==> src/rtl/rvv_backend_retire_wb_if.sv <==
// ---------------------------------------------------------------------------
// rvv_backend_retire_wb_if
// Purpose : bundles the retire-stage buses: the ROB-to-retire lanes, the
//           registered VRF write port, the scalar result queue head, the
//           vxsat pulse and the trap-done handshake.
// Ports   : rd_*            ROB -> retire lanes (valid, fields) and ready back
//           rt2vrf_wr_*     registered VRF writes, one per lane
//           rt2xrf_*        scalar result FIFO head with valid/ready
//           rt2vcsr_vxsat_valid  one-cycle vxsat set pulse
//           trap_done_*     trap drain complete handshake
// The ROB2RT record is carried as per-field lane arrays (lane 0 = LSB slot).
// Encodings: rd_w_type 0 = VRF, 1 = XRF;
//            rd_vd_type per byte 0 = NOT_CHANGE, 1 = TAIL,
//            2 = BODY_INACTIVE, 3 = BODY_ACTIVE.
// Modports: master = ROB / scalar core side, slave = retire stage.
// ---------------------------------------------------------------------------
interface rvv_backend_retire_wb_if #(
    parameter int NUM_RT_UOP = 4,
    parameter int VLENB      = 16,
    parameter int XLEN       = 32
);
    logic [NUM_RT_UOP-1:0]                   rd_valid_rob2rt;
    logic [NUM_RT_UOP-1:0]                   rd_w_valid;
    logic [NUM_RT_UOP-1:0][4:0]              rd_w_index;
    logic [NUM_RT_UOP-1:0][VLENB*8-1:0]      rd_w_data;
    logic [NUM_RT_UOP-1:0]                   rd_w_type;
    logic [NUM_RT_UOP-1:0][VLENB-1:0][1:0]   rd_vd_type;
    logic [NUM_RT_UOP-1:0]                   rd_trap_flag;
    logic [NUM_RT_UOP-1:0]                   rd_vxsat;
    logic [NUM_RT_UOP-1:0]                   rd_ignore_vta;
    logic [NUM_RT_UOP-1:0]                   rd_ignore_vma;
    logic [NUM_RT_UOP-1:0]                   rd_ready_rt2rob;

    logic [NUM_RT_UOP-1:0]                   rt2vrf_wr_valid;
    logic [NUM_RT_UOP-1:0][4:0]              rt2vrf_wr_index;
    logic [NUM_RT_UOP-1:0][VLENB*8-1:0]      rt2vrf_wr_data;
    logic [NUM_RT_UOP-1:0][VLENB-1:0]        rt2vrf_wr_strobe;

    logic                                    rt2xrf_valid;
    logic [4:0]                              rt2xrf_index;
    logic [XLEN-1:0]                         rt2xrf_data;
    logic                                    rt2xrf_ready;

    logic                                    rt2vcsr_vxsat_valid;
    logic                                    trap_done_rvv2rvs;
    logic                                    trap_done_ready;

    modport master (
        output rd_valid_rob2rt, rd_w_valid, rd_w_index, rd_w_data, rd_w_type,
               rd_vd_type, rd_trap_flag, rd_vxsat, rd_ignore_vta, rd_ignore_vma,
               rt2xrf_ready, trap_done_ready,
        input  rd_ready_rt2rob, rt2vrf_wr_valid, rt2vrf_wr_index, rt2vrf_wr_data,
               rt2vrf_wr_strobe, rt2xrf_valid, rt2xrf_index, rt2xrf_data,
               rt2vcsr_vxsat_valid, trap_done_rvv2rvs
    );

    modport slave (
        input  rd_valid_rob2rt, rd_w_valid, rd_w_index, rd_w_data, rd_w_type,
               rd_vd_type, rd_trap_flag, rd_vxsat, rd_ignore_vta, rd_ignore_vma,
               rt2xrf_ready, trap_done_ready,
        output rd_ready_rt2rob, rt2vrf_wr_valid, rt2vrf_wr_index, rt2vrf_wr_data,
               rt2vrf_wr_strobe, rt2xrf_valid, rt2xrf_index, rt2xrf_data,
               rt2vcsr_vxsat_valid, trap_done_rvv2rvs
    );
endinterface

==> src/rtl/rvv_backend_retire_wb.sv <==
// ---------------------------------------------------------------------------
// rvv_backend_retire_wb
// Purpose : retire/writeback stage behind the ROB. Accepts up to NUM_RT_UOP
//           in-order uops per cycle, issues registered byte-strobed VRF
//           writes, queues scalar results for the scalar core, pulses vxsat
//           and runs the trap drain / acknowledge handshake.
// Ports   : clk, rst_n (async, active-low)
//           bus          rvv_backend_retire_wb_if.slave (all lane/result buses)
//           o_retire_cnt accepted-lane counter, only with RETIRE_PERF_CNT_EN
// Config  : define RETIRE_PERF_CNT_EN to add the retire performance counter.
// ---------------------------------------------------------------------------
module rvv_backend_retire_wb #(
    parameter int NUM_RT_UOP = 4,
    parameter int VLENB      = 16,
    parameter int XLEN       = 32,
    parameter int XQ_DEPTH   = 2
) (
    input  logic                     clk,
    input  logic                     rst_n,
    rvv_backend_retire_wb_if.slave   bus
`ifdef RETIRE_PERF_CNT_EN
    ,
    output logic [31:0]              o_retire_cnt
`endif
);
    localparam int PTR_W = (XQ_DEPTH > 1) ? $clog2(XQ_DEPTH) : 1;

    localparam logic       W_TYPE_XRF       = 1'b1;
    localparam logic [1:0] VD_TAIL          = 2'd1;
    localparam logic [1:0] VD_BODY_INACTIVE = 2'd2;
    localparam logic [1:0] VD_BODY_ACTIVE   = 2'd3;

    typedef enum logic [1:0] {RUN, TRAP_DRAIN, TRAP_ACK} state_t;

    state_t                              r_state;
    logic                                r_trap_done;
    logic [XQ_DEPTH-1:0][4:0]            r_xq_idx;
    logic [XQ_DEPTH-1:0][XLEN-1:0]       r_xq_data;
    logic [PTR_W-1:0]                    r_wptr;
    logic [PTR_W-1:0]                    r_rptr;
    logic [PTR_W:0]                      r_xq_cnt;
    logic [NUM_RT_UOP-1:0]               r_wr_valid;
    logic [NUM_RT_UOP-1:0][4:0]          r_wr_index;
    logic [NUM_RT_UOP-1:0][VLENB*8-1:0]  r_wr_data;
    logic [NUM_RT_UOP-1:0][VLENB-1:0]    r_wr_strobe;
    logic                                r_vxsat;

    logic [7:0]                          w_free;
    logic [7:0]                          w_cum;
    logic                                w_chain;
    logic [NUM_RT_UOP-1:0]               w_vrf_cand;
    logic [NUM_RT_UOP-1:0]               w_xrf_cand;
    logic [NUM_RT_UOP-1:0]               w_ready;
    logic [NUM_RT_UOP-1:0]               w_accept;
    logic [NUM_RT_UOP-1:0]               w_vrf_wr;
    logic [NUM_RT_UOP-1:0]               w_xrf_push;
    logic [NUM_RT_UOP-1:0][PTR_W-1:0]    w_slot;
    logic [PTR_W-1:0]                    w_wptr_nxt;
    logic [PTR_W:0]                      w_push_cnt;
    logic [NUM_RT_UOP-1:0][VLENB-1:0]    w_strobe_raw;
    logic [NUM_RT_UOP-1:0][VLENB-1:0]    w_strobe;
    logic                                w_trap_hit;
    logic                                w_vxsat_hit;
    logic                                w_pop;

    // Lane acceptance: the ready chain stops after a trap lane and wherever
    // the cumulative scalar pushes would exceed the slots free at cycle start.
    // Trap uops write nothing, so they never consume a credit.
    always_comb begin
        w_free  = 8'(XQ_DEPTH) - 8'(r_xq_cnt);
        w_cum   = '0;
        w_chain = (r_state == RUN);
        for (int i = 0; i < NUM_RT_UOP; i++) begin
            w_vrf_cand[i] = bus.rd_valid_rob2rt[i] & bus.rd_w_valid[i] &
                            (bus.rd_w_type[i] != W_TYPE_XRF) & ~bus.rd_trap_flag[i];
            w_xrf_cand[i] = bus.rd_valid_rob2rt[i] & bus.rd_w_valid[i] &
                            (bus.rd_w_type[i] == W_TYPE_XRF) & ~bus.rd_trap_flag[i];
            w_cum         = w_cum + 8'(w_xrf_cand[i]);
            w_ready[i]    = w_chain & (w_cum <= w_free);
            w_chain       = w_ready[i] & ~(bus.rd_valid_rob2rt[i] & bus.rd_trap_flag[i]);
        end
        w_accept    = bus.rd_valid_rob2rt & w_ready;
        w_vrf_wr    = w_accept & w_vrf_cand;
        w_xrf_push  = w_accept & w_xrf_cand;
        w_trap_hit  = |(w_accept & bus.rd_trap_flag);
        w_vxsat_hit = |(w_accept & bus.rd_w_valid & bus.rd_vxsat & ~bus.rd_trap_flag);
        w_pop       = (r_xq_cnt != '0) & bus.rt2xrf_ready;
    end

    // Scalar pushes are packed into consecutive FIFO slots in lane order.
    always_comb begin
        w_wptr_nxt = r_wptr;
        w_push_cnt = '0;
        for (int i = 0; i < NUM_RT_UOP; i++) begin
            w_slot[i] = w_wptr_nxt;
            if (w_xrf_push[i]) begin
                w_wptr_nxt = w_wptr_nxt + PTR_W'(1);
                w_push_cnt = w_push_cnt + (PTR_W+1)'(1);
            end
        end
    end

    // Byte strobes from the per-byte body/tail classification, then the
    // same-cycle WAW merge: a younger lane to the same register owns every
    // byte it writes, so those bytes are removed from all older lanes.
    always_comb begin
        for (int i = 0; i < NUM_RT_UOP; i++) begin
            for (int b = 0; b < VLENB; b++) begin
                case (bus.rd_vd_type[i][b])
                    VD_BODY_ACTIVE:   w_strobe_raw[i][b] = 1'b1;
                    VD_BODY_INACTIVE: w_strobe_raw[i][b] = bus.rd_ignore_vma[i];
                    VD_TAIL:          w_strobe_raw[i][b] = bus.rd_ignore_vta[i];
                    default:          w_strobe_raw[i][b] = 1'b0;
                endcase
            end
        end
        w_strobe = w_strobe_raw;
        for (int i = 0; i < NUM_RT_UOP; i++) begin
            for (int j = i + 1; j < NUM_RT_UOP; j++) begin
                if (w_vrf_wr[i] && w_vrf_wr[j] &&
                    (bus.rd_w_index[i] == bus.rd_w_index[j])) begin
                    w_strobe[i] = w_strobe[i] & ~w_strobe_raw[j];
                end
            end
        end
    end

    // Trap FSM: drain the scalar queue, then hold trap_done until acknowledged.
    always_ff @(posedge clk or negedge rst_n) begin
        if (!rst_n) begin
            r_state     <= RUN;
            r_trap_done <= 1'b0;
        end else begin
            case (r_state)
                RUN: begin
                    if (w_trap_hit) r_state <= TRAP_DRAIN;
                end
                TRAP_DRAIN: begin
                    if (r_xq_cnt == '0) begin
                        r_state     <= TRAP_ACK;
                        r_trap_done <= 1'b1;
                    end
                end
                TRAP_ACK: begin
                    if (bus.trap_done_ready) begin
                        r_state     <= RUN;
                        r_trap_done <= 1'b0;
                    end
                end
                default: begin
                    r_state     <= RUN;
                    r_trap_done <= 1'b0;
                end
            endcase
        end
    end

    // Scalar result FIFO; credits guarantee no push overflows a full queue.
    always_ff @(posedge clk or negedge rst_n) begin
        if (!rst_n) begin
            r_xq_idx  <= '0;
            r_xq_data <= '0;
            r_wptr    <= '0;
            r_rptr    <= '0;
            r_xq_cnt  <= '0;
        end else begin
            for (int i = 0; i < NUM_RT_UOP; i++) begin
                if (w_xrf_push[i]) begin
                    r_xq_idx[w_slot[i]]  <= bus.rd_w_index[i];
                    r_xq_data[w_slot[i]] <= bus.rd_w_data[i][XLEN-1:0];
                end
            end
            r_wptr   <= w_wptr_nxt;
            r_rptr   <= r_rptr + PTR_W'(w_pop);
            r_xq_cnt <= r_xq_cnt + w_push_cnt - (PTR_W+1)'(w_pop);
        end
    end

    // VRF write port and vxsat pulse, both one cycle behind acceptance.
    always_ff @(posedge clk or negedge rst_n) begin
        if (!rst_n) begin
            r_wr_valid  <= '0;
            r_wr_index  <= '0;
            r_wr_data   <= '0;
            r_wr_strobe <= '0;
            r_vxsat     <= 1'b0;
        end else begin
            for (int i = 0; i < NUM_RT_UOP; i++) begin
                r_wr_valid[i] <= w_vrf_wr[i];
                if (w_vrf_wr[i]) begin
                    r_wr_index[i]  <= bus.rd_w_index[i];
                    r_wr_data[i]   <= bus.rd_w_data[i];
                    r_wr_strobe[i] <= w_strobe[i];
                end
            end
            r_vxsat <= w_vxsat_hit;
        end
    end

`ifdef RETIRE_PERF_CNT_EN
    // Counts every accepted lane, trap uops included; wraps naturally.
    logic [31:0] r_retire_cnt;
    always_ff @(posedge clk or negedge rst_n) begin
        if (!rst_n) r_retire_cnt <= '0;
        else        r_retire_cnt <= r_retire_cnt + 32'($countones(w_accept));
    end
    assign o_retire_cnt = r_retire_cnt;
`endif

    // Ready is forced low while reset is held so every output reads 0.
    assign bus.rd_ready_rt2rob     = w_ready & {NUM_RT_UOP{rst_n}};
    assign bus.rt2vrf_wr_valid     = r_wr_valid;
    assign bus.rt2vrf_wr_index     = r_wr_index;
    assign bus.rt2vrf_wr_data      = r_wr_data;
    assign bus.rt2vrf_wr_strobe    = r_wr_strobe;
    assign bus.rt2xrf_valid        = (r_xq_cnt != '0);
    assign bus.rt2xrf_index        = r_xq_idx[r_rptr];
    assign bus.rt2xrf_data         = r_xq_data[r_rptr];
    assign bus.rt2vcsr_vxsat_valid = r_vxsat;
    assign bus.trap_done_rvv2rvs   = r_trap_done;
endmodule

==> src/flat_wrapper.sv <==
// flat-port wrapper written by rule: the top's interface ports become plain ports
module rvv_backend_retire_wb_flat 
#(
    parameter int NUM_RT_UOP = 4,
    parameter int VLENB      = 16,
    parameter int XLEN       = 32,
    parameter int XQ_DEPTH   = 2
)
  (clk, rst_n, bus_rd_valid_rob2rt, bus_rd_w_valid, bus_rd_w_index, bus_rd_w_data, bus_rd_w_type, bus_rd_vd_type, bus_rd_trap_flag, bus_rd_vxsat, bus_rd_ignore_vta, bus_rd_ignore_vma, bus_rt2xrf_ready, bus_trap_done_ready, bus_rd_ready_rt2rob, bus_rt2vrf_wr_valid, bus_rt2vrf_wr_index, bus_rt2vrf_wr_data, bus_rt2vrf_wr_strobe, bus_rt2xrf_valid, bus_rt2xrf_index, bus_rt2xrf_data, bus_rt2vcsr_vxsat_valid, bus_trap_done_rvv2rvs);
  rvv_backend_retire_wb_if #(.NUM_RT_UOP(NUM_RT_UOP), .VLENB(VLENB), .XLEN(XLEN)) bus_i ();
  input  logic clk;
  input  logic rst_n;
  input wire logic [$bits(bus_i.rd_valid_rob2rt)-1:0] bus_rd_valid_rob2rt;
  input wire logic [$bits(bus_i.rd_w_valid)-1:0] bus_rd_w_valid;
  input wire logic [$bits(bus_i.rd_w_index)-1:0] bus_rd_w_index;
  input wire logic [$bits(bus_i.rd_w_data)-1:0] bus_rd_w_data;
  input wire logic [$bits(bus_i.rd_w_type)-1:0] bus_rd_w_type;
  input wire logic [$bits(bus_i.rd_vd_type)-1:0] bus_rd_vd_type;
  input wire logic [$bits(bus_i.rd_trap_flag)-1:0] bus_rd_trap_flag;
  input wire logic [$bits(bus_i.rd_vxsat)-1:0] bus_rd_vxsat;
  input wire logic [$bits(bus_i.rd_ignore_vta)-1:0] bus_rd_ignore_vta;
  input wire logic [$bits(bus_i.rd_ignore_vma)-1:0] bus_rd_ignore_vma;
  input wire logic [$bits(bus_i.rt2xrf_ready)-1:0] bus_rt2xrf_ready;
  input wire logic [$bits(bus_i.trap_done_ready)-1:0] bus_trap_done_ready;
  output wire logic [$bits(bus_i.rd_ready_rt2rob)-1:0] bus_rd_ready_rt2rob;
  output wire logic [$bits(bus_i.rt2vrf_wr_valid)-1:0] bus_rt2vrf_wr_valid;
  output wire logic [$bits(bus_i.rt2vrf_wr_index)-1:0] bus_rt2vrf_wr_index;
  output wire logic [$bits(bus_i.rt2vrf_wr_data)-1:0] bus_rt2vrf_wr_data;
  output wire logic [$bits(bus_i.rt2vrf_wr_strobe)-1:0] bus_rt2vrf_wr_strobe;
  output wire logic [$bits(bus_i.rt2xrf_valid)-1:0] bus_rt2xrf_valid;
  output wire logic [$bits(bus_i.rt2xrf_index)-1:0] bus_rt2xrf_index;
  output wire logic [$bits(bus_i.rt2xrf_data)-1:0] bus_rt2xrf_data;
  output wire logic [$bits(bus_i.rt2vcsr_vxsat_valid)-1:0] bus_rt2vcsr_vxsat_valid;
  output wire logic [$bits(bus_i.trap_done_rvv2rvs)-1:0] bus_trap_done_rvv2rvs;
  assign bus_i.rd_valid_rob2rt = bus_rd_valid_rob2rt;
  assign bus_i.rd_w_valid = bus_rd_w_valid;
  assign bus_i.rd_w_index = bus_rd_w_index;
  assign bus_i.rd_w_data = bus_rd_w_data;
  assign bus_i.rd_w_type = bus_rd_w_type;
  assign bus_i.rd_vd_type = bus_rd_vd_type;
  assign bus_i.rd_trap_flag = bus_rd_trap_flag;
  assign bus_i.rd_vxsat = bus_rd_vxsat;
  assign bus_i.rd_ignore_vta = bus_rd_ignore_vta;
  assign bus_i.rd_ignore_vma = bus_rd_ignore_vma;
  assign bus_i.rt2xrf_ready = bus_rt2xrf_ready;
  assign bus_i.trap_done_ready = bus_trap_done_ready;
  assign bus_rd_ready_rt2rob = bus_i.rd_ready_rt2rob;
  assign bus_rt2vrf_wr_valid = bus_i.rt2vrf_wr_valid;
  assign bus_rt2vrf_wr_index = bus_i.rt2vrf_wr_index;
  assign bus_rt2vrf_wr_data = bus_i.rt2vrf_wr_data;
  assign bus_rt2vrf_wr_strobe = bus_i.rt2vrf_wr_strobe;
  assign bus_rt2xrf_valid = bus_i.rt2xrf_valid;
  assign bus_rt2xrf_index = bus_i.rt2xrf_index;
  assign bus_rt2xrf_data = bus_i.rt2xrf_data;
  assign bus_rt2vcsr_vxsat_valid = bus_i.rt2vcsr_vxsat_valid;
  assign bus_trap_done_rvv2rvs = bus_i.trap_done_rvv2rvs;
  rvv_backend_retire_wb #(.NUM_RT_UOP(NUM_RT_UOP), .VLENB(VLENB), .XLEN(XLEN), .XQ_DEPTH(XQ_DEPTH)) u_core (.clk(clk), .rst_n(rst_n), .bus(bus_i));
endmodule
==> config.mk <==
export PLATFORM = ihp-sg13g2
export DESIGN_NAME = rvv_backend_retire_wb_flat
export DESIGN_NICKNAME = d
export VERILOG_FILES = /design/src/rtl/rvv_backend_retire_wb_if.sv /design/src/rtl/rvv_backend_retire_wb.sv /design/src/flat_wrapper.sv
export SDC_FILE = /design/constraint.sdc
export NUM_CORES = 2
export LEC_CHECK = 0
export BUFFER_PORTS_ARGS = -buffer_cell sg13g2_buf_2
export CORE_AREA = 22 22 430 433
export CTS_BUF_LIST = sg13g2_buf_8
export DETAILED_ROUTE_END_ITERATION = 7
export DIE_AREA = 0 0 452 455
export GPL_ROUTABILITY_DRIVEN = 0
export HOLD_SLACK_MARGIN = 0.12
export PLACE_DENSITY = 0.54
export REMOVE_ABC_BUFFERS = 1
export SKIP_LAST_GASP = 1
export SLEW_MARGIN = 20
export SYNTH_ARGS = -nofsm -noshare
export SYNTH_HDL_FRONTEND = slang
export SYNTH_SLANG_ARGS = --single-unit
==> constraint.sdc <==
create_clock -name clk -period 8.4 [get_ports clk]
set_input_delay 2.52 -clock clk [delete_from_list [all_inputs] [get_ports clk]]
set_output_delay 2.52 -clock clk [all_outputs]
set_load 0.1 [all_outputs]
==> flow_summary.toml <==
[power_and_ir_drop]
power_leakage_nw = 6470
power_frac_seq_pct = 41.7
p_int_mw = 9.07
p_clk_share_pct = 11.0
switchingPower_mw = 7.70
ir_drop_mv = 3.52
cellPowerDensity_nw_per_um2 = 239
comb_power_share_pct = 47.3
p_total_mw = 16.8
p_sw_share_pct = 45.9

[drt]
via_per_inst = 6.44
vias = 25600
wl_per_cell_um = 50.9
ant_nets = 0
totalWireLength_um = 202000
dr.pass1.iters = 5
drc_errors = 0
dr.first_iter.drc_count = 1451

[placed_design]
placed_cell_area_um2 = 67400
place_inst = 3855
pre_cts_ws_ns = 1.89
port_buffers = 1335
hpwlAfterDp_um = 174000

[run_status]
status = "finished with violations"
violations = "fanout limit"

[sta]
worst_slack_ns = 1.85
drv_slew = 0
setup_viol = 0
hold_viol = 0
tns_ns = 0
worst_pin_slew_ns = 0.669
period_needed_ns = 6.55
rsz0062_at_grt = "false"
drv_fanout = 1
fin_crit_sh_pct = 78.0
finalClockSkew_ns = 0.0237
whs_ns = 0.284
fmax_ghz = 0.153
max-slew-margin-rel_pct = 73.3

[floorplanning]
taps = 0
coreArea_um2 = 166000
die_area_um2 = 206000
start_util_pct = 33.3
rows = 108
io_pins = 1336
die_h_um = 455
chipWidth_um = 452

[synthesis]
yosysTopAreaCell = "dfrbpq_1"
synthFlopType = "dfrbpq_1"
syn_area_um2 = 55300
ys_seq_area_share_pct = 60.4
synth.distinct_cells = 37
syn_area_per_cell_um2 = 22.9
netlist_instances = 2421
ys_warn_count = 1
synth_area_leaders = "dfrbpq_1, mux2_1, o21ai_1"
synth_seq_cells = 682
netlist.area_leader.share_pct = 60.4

[worst_setup_path]
crit_arrival_ns = 4.03
crit_fanout = 8
critPathKind = "primary input to output port"
cp-end-kind = "output port"
startpoint_type = "primary input"
worstPathRequired_ns = 5.88

[clock_network]
numCtsBuffers = 103
cts_num_sinks = 682
clk_latency_ns = 0.41
cts_resized = 0
holdBufCountCts = 0
cts_tree = "built"
cts-htree-levels = 4
cts_root_buf = "buf_8"
clock_path_buffers = 3
post-cts-setup-buffers = 0
path_clk_slew_ns = 0.03

[finish]
final_cell_area_um2 = 70100
layout.nets = 4652
areaGrowthSynthToFinish_pct = 26.8
fin_cells = 3971
finish.utilization_pct = 42.2
drive_above_1_share_pct = 36.9

[job]
max-cap-violations = 0

[global_route]
grt_pass1_wl_um = 265000
grt_max_degree = 17
grt_pass1_vias = 27200
antenna_found_initial = 2
grt_util_all_layers_pct = 12.1
overflow = 0

[hold_path]
hold_class = "flop to flop"
## power by group through the flow
stage	registers, mW	logic [mW]	clock network (mW)
floorplan	11.4	1.49	0
global placement	7.02	7.97	0
detailed placement	7.02	7.97	0
CTS	6.99	7.97	1.85
global route	7.10	8.15	1.97
finish	6.99	7.94	1.85
## cell usage after synthesis (all sizes together) (16+ instances only)
master and instances:
a221oi 95, inv 28, dfrbpq 682, buf 230, xor2 16, nor2 142, o21ai 155, a22oi 108
mux2 586, or2 37, a21oi 79, xnor2 21, nand2 133, nor3 29
## area by class of cell
class | instances | area [µm²]
repair buffers | 1664 | 14500
multi-input cells | 1481 | 19400
fillers | 9998 | 96200
clock inverters | 2 | 18.1
diodes | 1 | 5.44
inverters | 28 | 160
clock buffers | 113 | 2670
flip-flops and latches | 682 | 33400
## kinds of logic after synthesis
group / count (synthesis) / synth area share, %
flip-flops: 682 / 60.4
buffers and inverters: 258 / 4.59
AND/OR/NAND/NOR: 413 / 6.19
XOR/XNOR: 37 / 0.971
multiplexers: 586 / 19.2
AO/OA/AOI/OAI: 445 / 8.63
## state kept, by name (all words and copies together), names as in the netlist
signal	flops
u_core.bus.rt2vrf_wr_data	512
u_core.bus.rt2vrf_wr_strobe	64
u_core.r_xq_data	64
u_core.bus.rt2vrf_wr_index	20
u_core.r_xq_idx	10
u_core.bus.rt2vrf_wr_valid	4
u_core.r_state	2
u_core.r_xq_cnt	2
u_core.bus.rt2vcsr_vxsat_valid	1
u_core.bus.trap_done_rvv2rvs	1
u_core.r_rptr	1
u_core.r_wptr	1
## worst paths after layout
| kind | startpoint | end | slack [ns] | cells past startpoint |
|---|---|---|---|---|
| worst min register to register | u_core.r_rptr | u_core.r_rptr | 0.28 | 1 |
| max in group asynchronous | rst_n | u_core.bus.rt2vrf_wr_data[72] | 3.40 | 11 |
| worst max register to register | u_core.r_xq_cnt[1] | u_core.bus.rt2vrf_wr_data[145] | 5.10 | 11 |
| worst max-delay path | bus_rd_trap_flag[2] | bus_rd_ready_rt2rob[2] | 1.85 | 10 |
| worst min-delay path | u_core.r_rptr | u_core.r_rptr | 0.28 | 1 |
| min in group asynchronous | rst_n | u_core.bus.rt2vcsr_vxsat_valid | 2.45 | 1 |
## cell usage in the layout (no fill, tap or decap), types with 4 or more instances in the layout
cell type	count
a221oi_1	95
nand2_2	4
inv_1	26
a21oi_1	79
buf_2	1335
or4_1	4
mux2_1	586
buf_1	329
nand2_1	129
nor4_1	6
xor2_1	16
xnor2_1	21
a21o_1	8
nand2b_1	8
or2_1	37
nand3b_1	5
nor3_1	26
dfrbpq_1	682
buf_8	113
a22oi_1	108
and2_1	13
nand3_1	10
o21ai_1	155
nor2b_1	7
nand4_1	10
nor2_1	139
## critical path, cell delays in order
cell	delay, ns
buf_2	0.06
nand3b_1	0.18
or2_1	0.20
buf_1	0.14
o21ai_1	0.18
a221oi_1	0.14
buf_1	0.18
and2_1	0.14
and2_1	0.09
buf_2	0.19
## per-layer routing
metal | GRT usage (%) | routed length [µm] | vias to the layer above
Metal5 | 0 | 47 | -
Metal2 | 27.6 | 99100 | 12800
Metal1 | - | - | 12300
Metal4 | 0.314 | 4570 | 10
Metal3 | 21.2 | 98300 | 515
Note: power is estimated with default switching activity, not from simulation.
